[config.mk]
export PLATFORM = asap7
export DESIGN_NAME = mem_arbiter
export DESIGN_NICKNAME = d
export VERILOG_FILES = /design/src/rtl/mem_arbiter.sv
export SDC_FILE = /design/constraint.sdc
export NUM_CORES = 1
export LEC_CHECK = 0
export BUFFER_PORTS_ARGS = -buffer_cell BUFx2_ASAP7_75t_R
export CORE_AREA = 1 1 26.7 26.9
export CORNER = TC
export DETAILED_ROUTE_END_ITERATION = 10
export DIE_AREA = 0 0 27.7 27.9
export SYNTH_ARGS = -nofsm -noshare
export SYNTH_HDL_FRONTEND = slang
export SYNTH_SLANG_ARGS = --single-unit
[constraint.sdc]
# times in ps, capacitances in fF
create_clock -name clock -period 1115 [get_ports clock]
set_input_delay 278.75 -clock clock [delete_from_list [all_inputs] [get_ports clock]]
set_output_delay 278.75 -clock clock [all_outputs]
set_load 5 [all_outputs]
[src/rtl/mem_arbiter.sv]
// mem_arbiter: shares one memory port between I-fill, D-fill and D-writeback requests.
// One transaction in flight; round-robin between fills, writeback always first.
module mem_arbiter #(
  parameter int ADDR_W = 32,
  parameter int LINE_W = 128
) (
  input  logic              clock,
  input  logic              reset,
  input  logic              i_read,
  input  logic [ADDR_W-1:0] i_addr,
  output logic [LINE_W-1:0] i_rdata,
  output logic              i_rvalid,
  input  logic              d_read,
  input  logic              d_write,
  input  logic [ADDR_W-1:0] d_rd_addr,
  input  logic [ADDR_W-1:0] d_wr_addr,
  input  logic [LINE_W-1:0] d_wdata,
  output logic [LINE_W-1:0] d_rdata,
  output logic              d_rvalid,
  output logic              d_wdone,
  output logic              m_read,
  output logic              m_write,
  output logic [ADDR_W-1:0] m_rd_addr,
  output logic [ADDR_W-1:0] m_wr_addr,
  output logic [LINE_W-1:0] m_wdata,
  input  logic [LINE_W-1:0] m_rdata,
  input  logic              m_rvalid,
  input  logic              m_wdone
);
  typedef enum logic [1:0] {IDLE, D_WB, D_FILL, I_FILL} state_t;
  state_t state, nxt;
  logic last_d;
  logic [ADDR_W-1:0] rd_addr_q, wr_addr_q;
  logic [LINE_W-1:0] wdata_q;
  always_comb begin
    nxt = state;
    m_read = 1'b0;
    m_write = 1'b0;
    i_rvalid = 1'b0;
    d_rvalid = 1'b0;
    d_wdone = 1'b0;
    case (state)
      IDLE: nxt = d_write ? D_WB :
                  (d_read && i_read) ? (last_d ? I_FILL : D_FILL) :
                  d_read ? D_FILL : i_read ? I_FILL : IDLE;
      D_WB: begin
        m_write = 1'b1;
        d_wdone = m_wdone;
        nxt = m_wdone ? (d_read ? D_FILL : IDLE) : D_WB;
      end
      D_FILL: begin
        m_read = 1'b1;
        d_rvalid = m_rvalid;
        nxt = m_rvalid ? IDLE : D_FILL;
      end
      default: begin
        m_read = 1'b1;
        i_rvalid = m_rvalid;
        nxt = m_rvalid ? IDLE : I_FILL;
      end
    endcase
  end
  // capture request operands only on entry to a grant state so later request changes are ignored
  always_ff @(posedge clock or posedge reset) begin
    if (reset) begin
      state <= IDLE;
      last_d <= 1'b0;
      rd_addr_q <= '0;
      wr_addr_q <= '0;
      wdata_q <= '0;
    end else begin
      state <= nxt;
      if (nxt == D_WB && state != D_WB) begin
        wr_addr_q <= d_wr_addr;
        wdata_q <= d_wdata;
      end
      if (nxt != state && (nxt == D_FILL || nxt == I_FILL))
        rd_addr_q <= (nxt == D_FILL) ? d_rd_addr : i_addr;
      if (m_rvalid && (state == D_FILL || state == I_FILL))
        last_d <= (state == D_FILL);
    end
  end
  assign m_rd_addr = rd_addr_q;
  assign m_wr_addr = wr_addr_q;
  assign m_wdata = wdata_q;
  assign i_rdata = m_rdata;
  assign d_rdata = m_rdata;
endmodule
==> metrics.json, run 1 <==
{
  "grt_use_total": {"value": 5.94, "unit": "%"},
  "core_area": {"value": 658, "unit": "um2"},
  "area.growth.synth_to_final": {"value": 18.7, "unit": "%"},
  "setup.worst_path.end_class": {"value": "output pin"},
  "max-vdd-ir-drop": {"value": 0.00164, "unit": "V"},
  "synthesis.area": {"value": 155, "unit": "um2"},
  "worstMarginPinSlew": {"value": 279, "unit": "ps"},
  "depth_of_the_cts_h_tree": {"value": 4},
  "grt-ovfl-total": {"value": 0},
  "status": {"value": "finished, final reports clean"},
  "number_of_global_route_vias_before_repair": {"value": 9776},
  "design_area": {"value": 184, "unit": "um2"},
  "setup_viol": {"value": 0},
  "path_class": {"value": "in2out"},
  "synth.lib_cells_used.distinct": {"value": 25},
  "share_of_cells_above_drive_strength_1": {"value": 43.9, "unit": "%"},
  "worst_slack": {"value": 474, "unit": "ps"},
  "cellPowerDensity": {"value": 7280, "unit": "nW/um2"},
  "cp_launch_type": {"value": "input pin"},
  "io_pins": {"value": 812},
  "detailedRoute.firstIterationViolations": {"value": 182},
  "worst_skew_late_latency": {"value": 82, "unit": "ps"},
  "route.detailed.wl_per_inst": {"value": 2.23, "unit": "um"},
  "clock_path_buffers": {"value": 2},
  "tritoncts_clock_tree": {"value": "built"},
  "dp_hpwl": {"value": 3.01, "unit": "mm"},
  "remaining_drc_errors": {"value": 0},
  "fin_worst_skew": {"value": 6.50, "unit": "ps"},
  "clock_tree.root_cell": {"value": "BUFx8_ASAP7_75t_R"},
  "fin_nets": {"value": 1873},
  "cts_clk_pin_slew_worst_paths": {"value": 16, "unit": "ps"},
  "cts-resized-gates": {"value": 0},
  "total_iterations_of_the_first_detailed_routing_run": {"value": 4},
  "report.final.hold_viol_count": {"value": 0},
  "cts_inserted_buffers": {"value": 17},
  "total_power": {"value": 1340, "unit": "uW"},
  "wirelength": {"value": 3.93, "unit": "mm"},
  "drv_slew": {"value": 0},
  "placedCellCount": {"value": 1732},
  "dieArea": {"value": 773, "unit": "um2"},
  "netlist_instances": {"value": 1172},
  "worstPathArrival": {"value": 363, "unit": "ps"},
  "dpl_worst_slack": {"value": 432, "unit": "ps"},
  "synth_area_leaders": {"value": "DFFASRHQNx1_ASAP7_75t_R (48%), OA21x2_ASAP7_75t_R (13%), BUFx2_ASAP7_75t_R (12%), NAND2x1_ASAP7_75t_R (9.1%), INVx1_ASAP7_75t_R (6.4%)"},
  "synth_ff_type": {"value": "DFFASRHQNx1_ASAP7_75t_R"},
  "avgSynthCellArea": {"value": 0.132, "unit": "um2"},
  "viasPerCell": {"value": 5.93},
  "placement.io_buffers": {"value": 427},
  "holdCritPathClass": {"value": "reg2reg"},
  "dieHeight": {"value": 27.9, "unit": "um"},
  "grt_first_pass_wirelength": {"value": 5.71, "unit": "mm"},
  "cap_viol_max_count": {"value": 0},
  "count_of_inserted_antenna_diode_cells": {"value": 0},
  "cts_sinks": {"value": 195},
  "maxSlewHeadroom": {"value": 12.9, "unit": "%"},
  "ys_warnings": {"value": 1},
  "pin_count_of_the_biggest_net_entering_global_routing": {"value": 106},
  "final_common_cell": {"value": "BUFx2_ASAP7_75t_R"},
  "chipWidth": {"value": 27.7, "unit": "um"},
  "max_freq": {"value": 1560, "unit": "MHz"},
  "mostFrequentLayoutCells": {"value": "BUFx2_ASAP7_75t_R (427), INVx1_ASAP7_75t_R (227), DFFASRHQNx1_ASAP7_75t_R (195), TIEHIx1_ASAP7_75t_R (195), OA21x2_ASAP7_75t_R (192)"},
  "cell_taking_the_most_area_after_synthesis": {"value": "DFFASRHQNx1_ASAP7_75t_R"},
  "effective_utilization_at_floorplan": {"value": 23.6, "unit": "%"},
  "rows": {"value": 95},
  "finalCriticalPeriod": {"value": 641, "unit": "ps"},
  "netlist.area_leader.share": {"value": 47.6, "unit": "%"},
  "final_antenna_net_count": {"value": 0},
  "globalplace.congestion": {"value": 0.564},
  "synth_sequential_area_ratio": {"value": 47.6, "unit": "%"},
  "power.static_leakage": {"value": 0.124, "unit": "uW"},
  "via_count": {"value": 10467},
  "layout.cells.non_filler": {"value": 1765},
  "post_cts_hold_buffer_count": {"value": 0},
  "final_min_period_over_clock_period": {"value": 57.5, "unit": "%"},
  "final.fill_count": {"value": 3014},
  "fin_tns_setup": {"value": 0, "unit": "ps"},
  "post_dp_cell_area": {"value": 176, "unit": "um2"},
  "path_max_fanout": {"value": 6},
  "worst_ep_required_time": {"value": 836, "unit": "ps"},
  "postSynth.asyncResetShare": {"value": 100, "unit": "%"},
  "register_bit_total_from_synthesis": {"value": 195},
  "cts_setup_buffers": {"value": 0},
  "rsz0062_at_grt": {"value": "no"}
}
[cells by family (layout without fill, tap and decap cells)]
| logic type | count (synthesis) | in the layout | synth area share [%] |
|---|---|---|---|
| and+or+nand+nor | 175 | 175 | 9.94 |
| DFF | 195 | 195 | 47.6 |
| AOI/OAI and AO/OA | 262 | 262 | 18.5 |
| buffers and inverters | 539 | 700 | 23.9 |
| other | 1 | 195 | 0.0282 |
[routing by layer]
layer | vias to the layer above | share of wire [%] | wire length, um | global-route usage [%]
M4 | 383 | 17 | 656 | 4.73
M5 | 247 | 7.8 | 308 | 2.32
M2 | 5336 | 35 | 1380 | 12.4
M6 | 14 | 5.1 | 200 | 3.03
M3 | 703 | 35 | 1380 | 8.80
M1 | 3784 | - | - | -
M7 | - | 0.025 | 1 | 0
[critical path, stage by stage]
cell and delay (ps):
BUFx2_ASAP7_75t_R 23, AND3x1_ASAP7_75t_R 30, BUFx2_ASAP7_75t_R 30
[report_power, final]
part / switching, uW / internal (uW)
logic: 413 / 284
clock network: 94.9 / 115
registers: 73.9 / 359
[final cells by class]
| cell class | instances | area (um2) | area share (%) |
|---|---|---|---|
| Tap cell | 238 | 6.94 | 3.77 |
| Inverter | 229 | 10.1 | 5.47 |
| Timing Repair Buffer | 439 | 32.8 | 17.8 |
| Multi-Input combinational cell | 437 | 44.2 | 24.0 |
| Clock buffer | 19 | 5.66 | 3.07 |
| Tie cell | 195 | 8.53 | 4.63 |
| Clock inverter | 13 | 2.04 | 1.11 |
| Sequential cell | 195 | 73.9 | 40.1 |
[worst paths after layout]
path,start,endpoint,slack (ps),depth (start not counted)
min in group asynchronous,reset,m_rd_addr[4],218,2
max in group asynchronous,reset,m_wdata[75],719,4
hold reg to reg,m_rd_addr[6],m_rd_addr[6],56,1
hold / removal,m_rd_addr[6],m_rd_addr[6],56,1
setup / recovery,m_rvalid,d_rvalid,474,3
setup reg to reg,state[0],m_wr_addr[0],619,7
[per-stage QoR]
stage | util [%] | hold WS, ps
floorplan | - | 55.0
detailed placement | 26.8 | 56.9
global placement | 26.8 | 56.9
CTS | 27.9 | 56.6
global route | 28.0 | 58.3
finish | 28.0 | 56.4
[state kept, by name, indices dropped and copies added (netlist names)]
register	count
m_wdata	128
m_rd_addr	32
m_wr_addr	32
state	2
last_d	1
[synthesized netlist by cell type (2+ instances only)]
master,n
BUFx2_ASAP7_75t_R,266
INVx1_ASAP7_75t_R,228
DFFASRHQNx1_ASAP7_75t_R,195
OA21x2_ASAP7_75t_R,192
NAND2x1_ASAP7_75t_R,162
OAI21x1_ASAP7_75t_R,33
OAI22x1_ASAP7_75t_R,32
BUFx12f_ASAP7_75t_R,16
BUFx6f_ASAP7_75t_R,16
BUFx3_ASAP7_75t_R,11
AND3x1_ASAP7_75t_R,4
AND4x1_ASAP7_75t_R,2
AO21x1_ASAP7_75t_R,2
OR2x2_ASAP7_75t_R,2
Note: power is estimated with default switching activity, not from simulation.
==> inputs of run 2 (changes only) <==
Clock period 1115 ps to 610 ps, I/O delays scaled along.
==> run 2 against run 1 <==
Register-to-register slack worse by 400 ps. Sequential share of layout area is 0.076 points lower. Non-clock buffer count is 8 higher. Clock-buffer cell count is 4 higher. Wire length is 1.2% higher. Critical path type is now reg2out. Largest power group unchanged. Highest routed layer unchanged.
==> metrics.json, run 2 (synthesis results as in run 1) <==
{
  "final.fill_count": {"value": 2984},
  "power.static_leakage": {"value": 0.125, "unit": "uW"},
  "dieHeight": {"value": 27.9, "unit": "um"},
  "path_max_fanout": {"value": 9},
  "pin_count_of_the_biggest_net_entering_global_routing": {"value": 67},
  "dp_hpwl": {"value": 3.09, "unit": "mm"},
  "setup_viol": {"value": 0},
  "cts-resized-gates": {"value": 0},
  "timing.critical_path.slowest_stage_cell": {"value": "DFFASRHQNx1_ASAP7_75t_R"},
  "grt-ovfl-total": {"value": 0},
  "finalCriticalPeriod": {"value": 421, "unit": "ps"},
  "status": {"value": "finished, final reports clean"},
  "total_switching_power": {"value": 1060, "unit": "uW"},
  "area.growth.synth_to_final": {"value": 18.9, "unit": "%"},
  "cts_clk_pin_slew_worst_paths": {"value": 15, "unit": "ps"},
  "final_antenna_net_count": {"value": 0},
  "largest_reg_flops": {"value": 128},
  "post_cts_hold_buffer_count": {"value": 0},
  "seq_area": {"value": 73.9, "unit": "um2"},
  "power.share.switching": {"value": 43.1, "unit": "%"},
  "tritoncts_clock_tree": {"value": "built"},
  "drv_slew": {"value": 0},
  "share_of_cells_above_drive_strength_1": {"value": 44.2, "unit": "%"},
  "cts_setup_buffers": {"value": 0},
  "worst_skew_late_latency": {"value": 82, "unit": "ps"},
  "min_path_cells": {"value": 1},
  "rows": {"value": 95},
  "max_freq": {"value": 2380, "unit": "MHz"},
  "worst_slack": {"value": 189, "unit": "ps"},
  "dpl_worst_slack": {"value": 145, "unit": "ps"},
  "fraction_of_power_consumed_by_combinational_cells": {"value": 52.2, "unit": "%"},
  "fin_worst_skew": {"value": 6.00, "unit": "ps"},
  "fin_tns_setup": {"value": 0, "unit": "ps"},
  "worstMarginPinSlew": {"value": 225, "unit": "ps"},
  "cp_launch_type": {"value": "flop"},
  "worst_ep_required_time": {"value": 458, "unit": "ps"},
  "setup.worst_path.end_class": {"value": "output pin"},
  "fin_nets": {"value": 1881},
  "cap_viol_max_count": {"value": 0},
  "core_area": {"value": 658, "unit": "um2"},
  "worstPathArrival": {"value": 268, "unit": "ps"},
  "power.share.sequential": {"value": 32.4, "unit": "%"},
  "slowest_delay": {"value": 88, "unit": "ps"},
  "wirelength": {"value": 3.98, "unit": "mm"},
  "path_class": {"value": "reg2out"},
  "depth_of_the_cts_h_tree": {"value": 4},
  "cp_cell_instances": {"value": "INVx2 -> AND3x1 -> BUFx2"},
  "io_pins": {"value": 812},
  "clock_tree.root_cell": {"value": "BUFx8_ASAP7_75t_R"},
  "effective_utilization_at_floorplan": {"value": 23.6, "unit": "%"},
  "power.internal": {"value": 1390, "unit": "uW"},
  "placement.io_buffers": {"value": 427},
  "cts_sinks": {"value": 195},
  "chipWidth": {"value": 27.7, "unit": "um"},
  "worst_reg_to_reg_cells": {"value": 6},
  "holdCritPathClass": {"value": "reg2reg"},
  "mostFrequentLayoutCells": {"value": "BUFx2_ASAP7_75t_R (430), INVx1_ASAP7_75t_R (227), DFFASRHQNx1_ASAP7_75t_R (195), TIEHIx1_ASAP7_75t_R (195), OA21x2_ASAP7_75t_R (192)"},
  "post_route_utilization": {"value": 28.0, "unit": "%"},
  "maxSlewHeadroom": {"value": 29.8, "unit": "%"},
  "report.final.hold_viol_count": {"value": 0},
  "r2r_slack": {"value": 219, "unit": "ps"},
  "clock_path_buffers": {"value": 2},
  "cellPowerDensity": {"value": 13300, "unit": "nW/um2"},
  "via_count": {"value": 10681},
  "final_min_period_over_clock_period": {"value": 69.0, "unit": "%"},
  "globalplace.congestion": {"value": 0.572},
  "cts_inserted_buffers": {"value": 17},
  "remaining_drc_errors": {"value": 0},
  "clock_power_share": {"value": 15.4, "unit": "%"},
  "count_of_inserted_antenna_diode_cells": {"value": 0},
  "viasPerCell": {"value": 6.02},
  "rsz0062_at_grt": {"value": "no"},
  "number_of_global_route_vias_before_repair": {"value": 9860},
  "max-vdd-ir-drop": {"value": 0.00328, "unit": "V"},
  "final.hold.worst_slack": {"value": 57.5, "unit": "ps"},
  "dieArea": {"value": 773, "unit": "um2"},
  "total_iterations_of_the_first_detailed_routing_run": {"value": 4},
  "final_common_cell": {"value": "BUFx2_ASAP7_75t_R"},
  "multi_input_comb_area": {"value": 44.2, "unit": "um2"},
  "grt_use_total": {"value": 6.03, "unit": "%"},
  "grt_first_pass_wirelength": {"value": 5.77, "unit": "mm"},
  "route.detailed.wl_per_inst": {"value": 2.25, "unit": "um"},
  "detailedRoute.firstIterationViolations": {"value": 238}
}
-- run 2: changes by cell type in the layout (fill, tap and decap cells not counted), sizes merged --
cell / delta
BUF: +12
CKINVDC: -1
INV: -3
-- run 2: metal layers --
layer	track usage, %	vias to the layer above	wire length [um]
M7	0	-	1
M6	2.82	12	182
M5	2.34	252	301
M4	3.81	382	583
M3	9.28	775	1450
M2	13.2	5460	1460
M1	-	3800	-
-- run 2: critical path: cells and delay by family (launching register included) --
family | cells | cell delay [ps]
flops | 1 | 88
buf+inv | 2 | 62
simple gates | 1 | 34
-- run 2: power by group through the flow --
stage | Clock (uW) | Combinational, uW | Sequential [uW]
floorplan | 0 | 1160 | 782
global placement | 0 | 1280 | 804
detailed placement | 0 | 1290 | 800
CTS | 387 | 1290 | 795
global route | 400 | 1340 | 806
finish | 377 | 1280 | 795
-- run 2: stage by stage --
step | power (uW) | cell area (um2) | cells
floorplan | 1940 | 164 | 1366
global placement | 2080 | 177 | 1741
detailed placement | 2090 | 177 | 1741
CTS | 2470 | 184 | 1773
global route | 2540 | 184 | 1773
finish | 2450 | 184 | 1773
-- run 2: layout make-up --
class                           count  share of cell area (%)
Inverter                          229                    5.47
Sequential cell                   195                    40.1
Tie cell                          195                    4.62
Timing Repair Buffer              447                    18.2
Clock buffer                       23                    3.30
Clock inverter                      9                   0.680
Multi-Input combinational cell    437                    23.9
Tap cell                          238                    3.76
-- run 2: path summary, 6_finish.rpt --
path / startpoint / to
worst min-delay path: m_rd_addr[27] / m_rd_addr[27]
max in group asynchronous: reset / m_wdata[17]
min in group asynchronous: reset / m_wr_addr[3]
worst max register to register: state[0] / m_rd_addr[18]
worst max-delay path: state[1] / d_rvalid
worst min register to register: m_rd_addr[27] / m_rd_addr[27]
==> inputs of run 3 (changes only) <==
Clock period 610 ps to 356 ps, I/O delays scaled along.
==> run 3 against run 2 <==
Die area stayed put. Clock skew is 0.99 ps higher. Register-to-register slack worse by 210 ps. Worst hold slack worse by 32 ps. Sequential share of layout area is 0.78 points lower. Global-route usage hardly changed. Clock-buffer cell count is 1 lower. Cell area is 2.0% higher. Core utilization is 0.56 points higher. Largest power group unchanged.
==> metrics.json, run 3 (synthesis results as in run 1) <==
{
  "status": {"value": "finished, final reports clean"},
  "path_max_fanout": {"value": 30},
  "worst_ep_required_time": {"value": 418, "unit": "ps"},
  "area.growth.synth_to_final": {"value": 21.3, "unit": "%"},
  "effective_utilization_at_floorplan": {"value": 23.6, "unit": "%"},
  "layout.cells.non_filler": {"value": 1787},
  "tritoncts_clock_tree": {"value": "built"},
  "largest_reg_flops": {"value": 128},
  "route.detailed.wl_per_inst": {"value": 2.24, "unit": "um"},
  "worstMarginPinSlew": {"value": 228, "unit": "ps"},
  "placement.io_buffers": {"value": 427},
  "drv_slew": {"value": 0},
  "worst_skew_late_latency": {"value": 83, "unit": "ps"},
  "power.internal": {"value": 2470, "unit": "uW"},
  "dp_hpwl": {"value": 3.13, "unit": "mm"},
  "finalCriticalPeriod": {"value": 347, "unit": "ps"},
  "cts_sinks": {"value": 195},
  "report.final.hold_viol_count": {"value": 0},
  "wirelength": {"value": 4.01, "unit": "mm"},
  "pin_count_of_the_biggest_net_entering_global_routing": {"value": 63},
  "rsz0062_at_grt": {"value": "yes"},
  "rows": {"value": 95},
  "io_pins": {"value": 812},
  "worst_path_most_repeated_cell": {"value": "BUFx10_ASAP7_75t_R"},
  "power.static_leakage": {"value": 0.133, "unit": "uW"},
  "grt-ovfl-total": {"value": 0},
  "timing.critical_path.slowest_stage_cell": {"value": "DFFASRHQNx1_ASAP7_75t_R"},
  "chipWidth": {"value": 27.7, "unit": "um"},
  "worstPathArrival": {"value": 409, "unit": "ps"},
  "final.hold.worst_slack": {"value": 25.9, "unit": "ps"},
  "via_count": {"value": 10663},
  "post_route_utilization": {"value": 28.6, "unit": "%"},
  "grt_use_total": {"value": 6.06, "unit": "%"},
  "critPathTopFamily": {"value": "buffers and inverters"},
  "cp_launch_type": {"value": "flop"},
  "depth_of_the_cts_h_tree": {"value": 4},
  "clock_power_share": {"value": 15.1, "unit": "%"},
  "cts_inserted_buffers": {"value": 17},
  "power.share.sequential": {"value": 31.7, "unit": "%"},
  "remaining_drc_errors": {"value": 0},
  "cts_clk_pin_slew_worst_paths": {"value": 19, "unit": "ps"},
  "maxSlewHeadroom": {"value": 28.7, "unit": "%"},
  "post_cts_hold_buffer_count": {"value": 0},
  "share_of_cells_above_drive_strength_1": {"value": 44.7, "unit": "%"},
  "power.share.switching": {"value": 42.5, "unit": "%"},
  "total_iterations_of_the_first_detailed_routing_run": {"value": 2},
  "clock_tree.root_cell": {"value": "BUFx8_ASAP7_75t_R"},
  "core_area": {"value": 658, "unit": "um2"},
  "final_antenna_net_count": {"value": 0},
  "mostFrequentLayoutCells": {"value": "BUFx2_ASAP7_75t_R (428), INVx1_ASAP7_75t_R (226), DFFASRHQNx1_ASAP7_75t_R (195), TIEHIx1_ASAP7_75t_R (195), OA21x2_ASAP7_75t_R (192)"},
  "final_common_cell": {"value": "BUFx2_ASAP7_75t_R"},
  "globalplace.congestion": {"value": 0.571},
  "cap_viol_max_count": {"value": 0},
  "dieArea": {"value": 773, "unit": "um2"},
  "slowest_delay": {"value": 69, "unit": "ps"},
  "placedCellCount": {"value": 1753},
  "final_min_period_over_clock_period": {"value": 97.4, "unit": "%"},
  "cp_cell_instances": {"value": "BUFx6f -> OA211x2 -> OAI21x1 -> OR4x1 -> BUFx10 -> BUFx10 -> NAND2x1 -> OA21x2"},
  "setup_viol": {"value": 0},
  "total_switching_power": {"value": 1820, "unit": "uW"},
  "fin_worst_skew": {"value": 6.99, "unit": "ps"},
  "fin_nets": {"value": 1897},
  "cellPowerDensity": {"value": 22800, "unit": "nW/um2"},
  "clock_path_buffers": {"value": 2},
  "viasPerCell": {"value": 5.97},
  "fraction_of_power_consumed_by_combinational_cells": {"value": 53.2, "unit": "%"},
  "max-vdd-ir-drop": {"value": 0.00618, "unit": "V"},
  "setup.worst_path.end_class": {"value": "flop"},
  "path_class": {"value": "reg2reg"},
  "number_of_global_route_vias_before_repair": {"value": 10101},
  "critical_path.n_buffers_inverters": {"value": 3},
  "holdCritPathClass": {"value": "in2reg"},
  "dieHeight": {"value": 27.9, "unit": "um"},
  "count_of_inserted_antenna_diode_cells": {"value": 0},
  "detailedRoute.firstIterationViolations": {"value": 220},
  "max_freq": {"value": 2890, "unit": "MHz"},
  "grt_first_pass_wirelength": {"value": 5.81, "unit": "mm"}
}
## run 3: cell types whose count changed in the layout (fill, tap and decap cells not counted), sizes merged
cell	change
BUF	+15
INV	-1
## run 3: worst reg2reg max path: cells and delay by family, from the launching register on
family	cells	stage delay, ps
buffers and inverters	3	122
DFF	1	69
AOI/OAI and AO/OA	3	67
and+or+nand+nor	2	67
## run 3: cell type report
cell class                      count  area (um2)
Clock buffer                       22        6.14
Tie cell                          195        8.53
Clock inverter                      8        1.22
Timing Repair Buffer              463        37.1
Fill cell                        2946         470
Multi-Input combinational cell    437        44.2
Tap cell                          238        6.94
Sequential cell                   195        73.9
Inverter                          229        10.1
## run 3: routing by layer
| layer | vias to the layer above | wire, um | GRT usage (%) |
|---|---|---|---|
| M7 | - | 2 | 0 |
| M6 | 10 | 180 | 2.82 |
| M5 | 251 | 298 | 2.29 |
| M4 | 397 | 641 | 4.38 |
| M3 | 734 | 1500 | 9.51 |
| M2 | 5441 | 1380 | 12.6 |
| M1 | 3830 | - | - |
## run 3: timing repair
action / CTS / global route
setup buffers: 2 / 0
endpoints found under the setup margin: 2 / 12
cloned: 0 / 2
endpoints found under the hold margin: 0 / 0
gates resized for setup: 0 / 2
pin swaps: 0 / 0
## run 3: worst paths after layout
check                              startpoint  depth (start not counted)             to  slack, ps
min in group asynchronous               reset                          2     m_wdata[7]         32
worst min-delay path            d_wr_addr[29]                          2  m_wr_addr[29]         26
max in group asynchronous               reset                          3    m_wdata[87]        172
worst max-delay path                 state[1]                          8    m_wdata[86]          9
worst min register to register   m_rd_addr[7]                          1   m_rd_addr[7]         57
worst max register to register       state[1]                          8    m_wdata[86]          9
## run 3: power groups by stage
stage	logic [uW]	registers [uW]	clock network, uW
floorplan	1980	1340	0
global placement	2250	1370	0
detailed placement	2270	1370	0
CTS	2280	1360	667
global route	2380	1380	688
finish	2280	1360	651
## run 3: through the flow
| step | power, uW | area [um2] | setup TNS [ps] | setup WS [ps] |
|---|---|---|---|---|
| after global routing | 4450 | 188 | -5.80 | -1.33 |
| after CTS | 4310 | 187 | 0 | 15.2 |
| final | 4290 | 188 | 0 | 9.43 |
| after detailed placement | 3640 | 180 | 0 | 10.6 |
| after global placement | 3620 | 180 | 0 | 12.0 |
| after floorplan | 3330 | 164 | 0 | 8.46 |
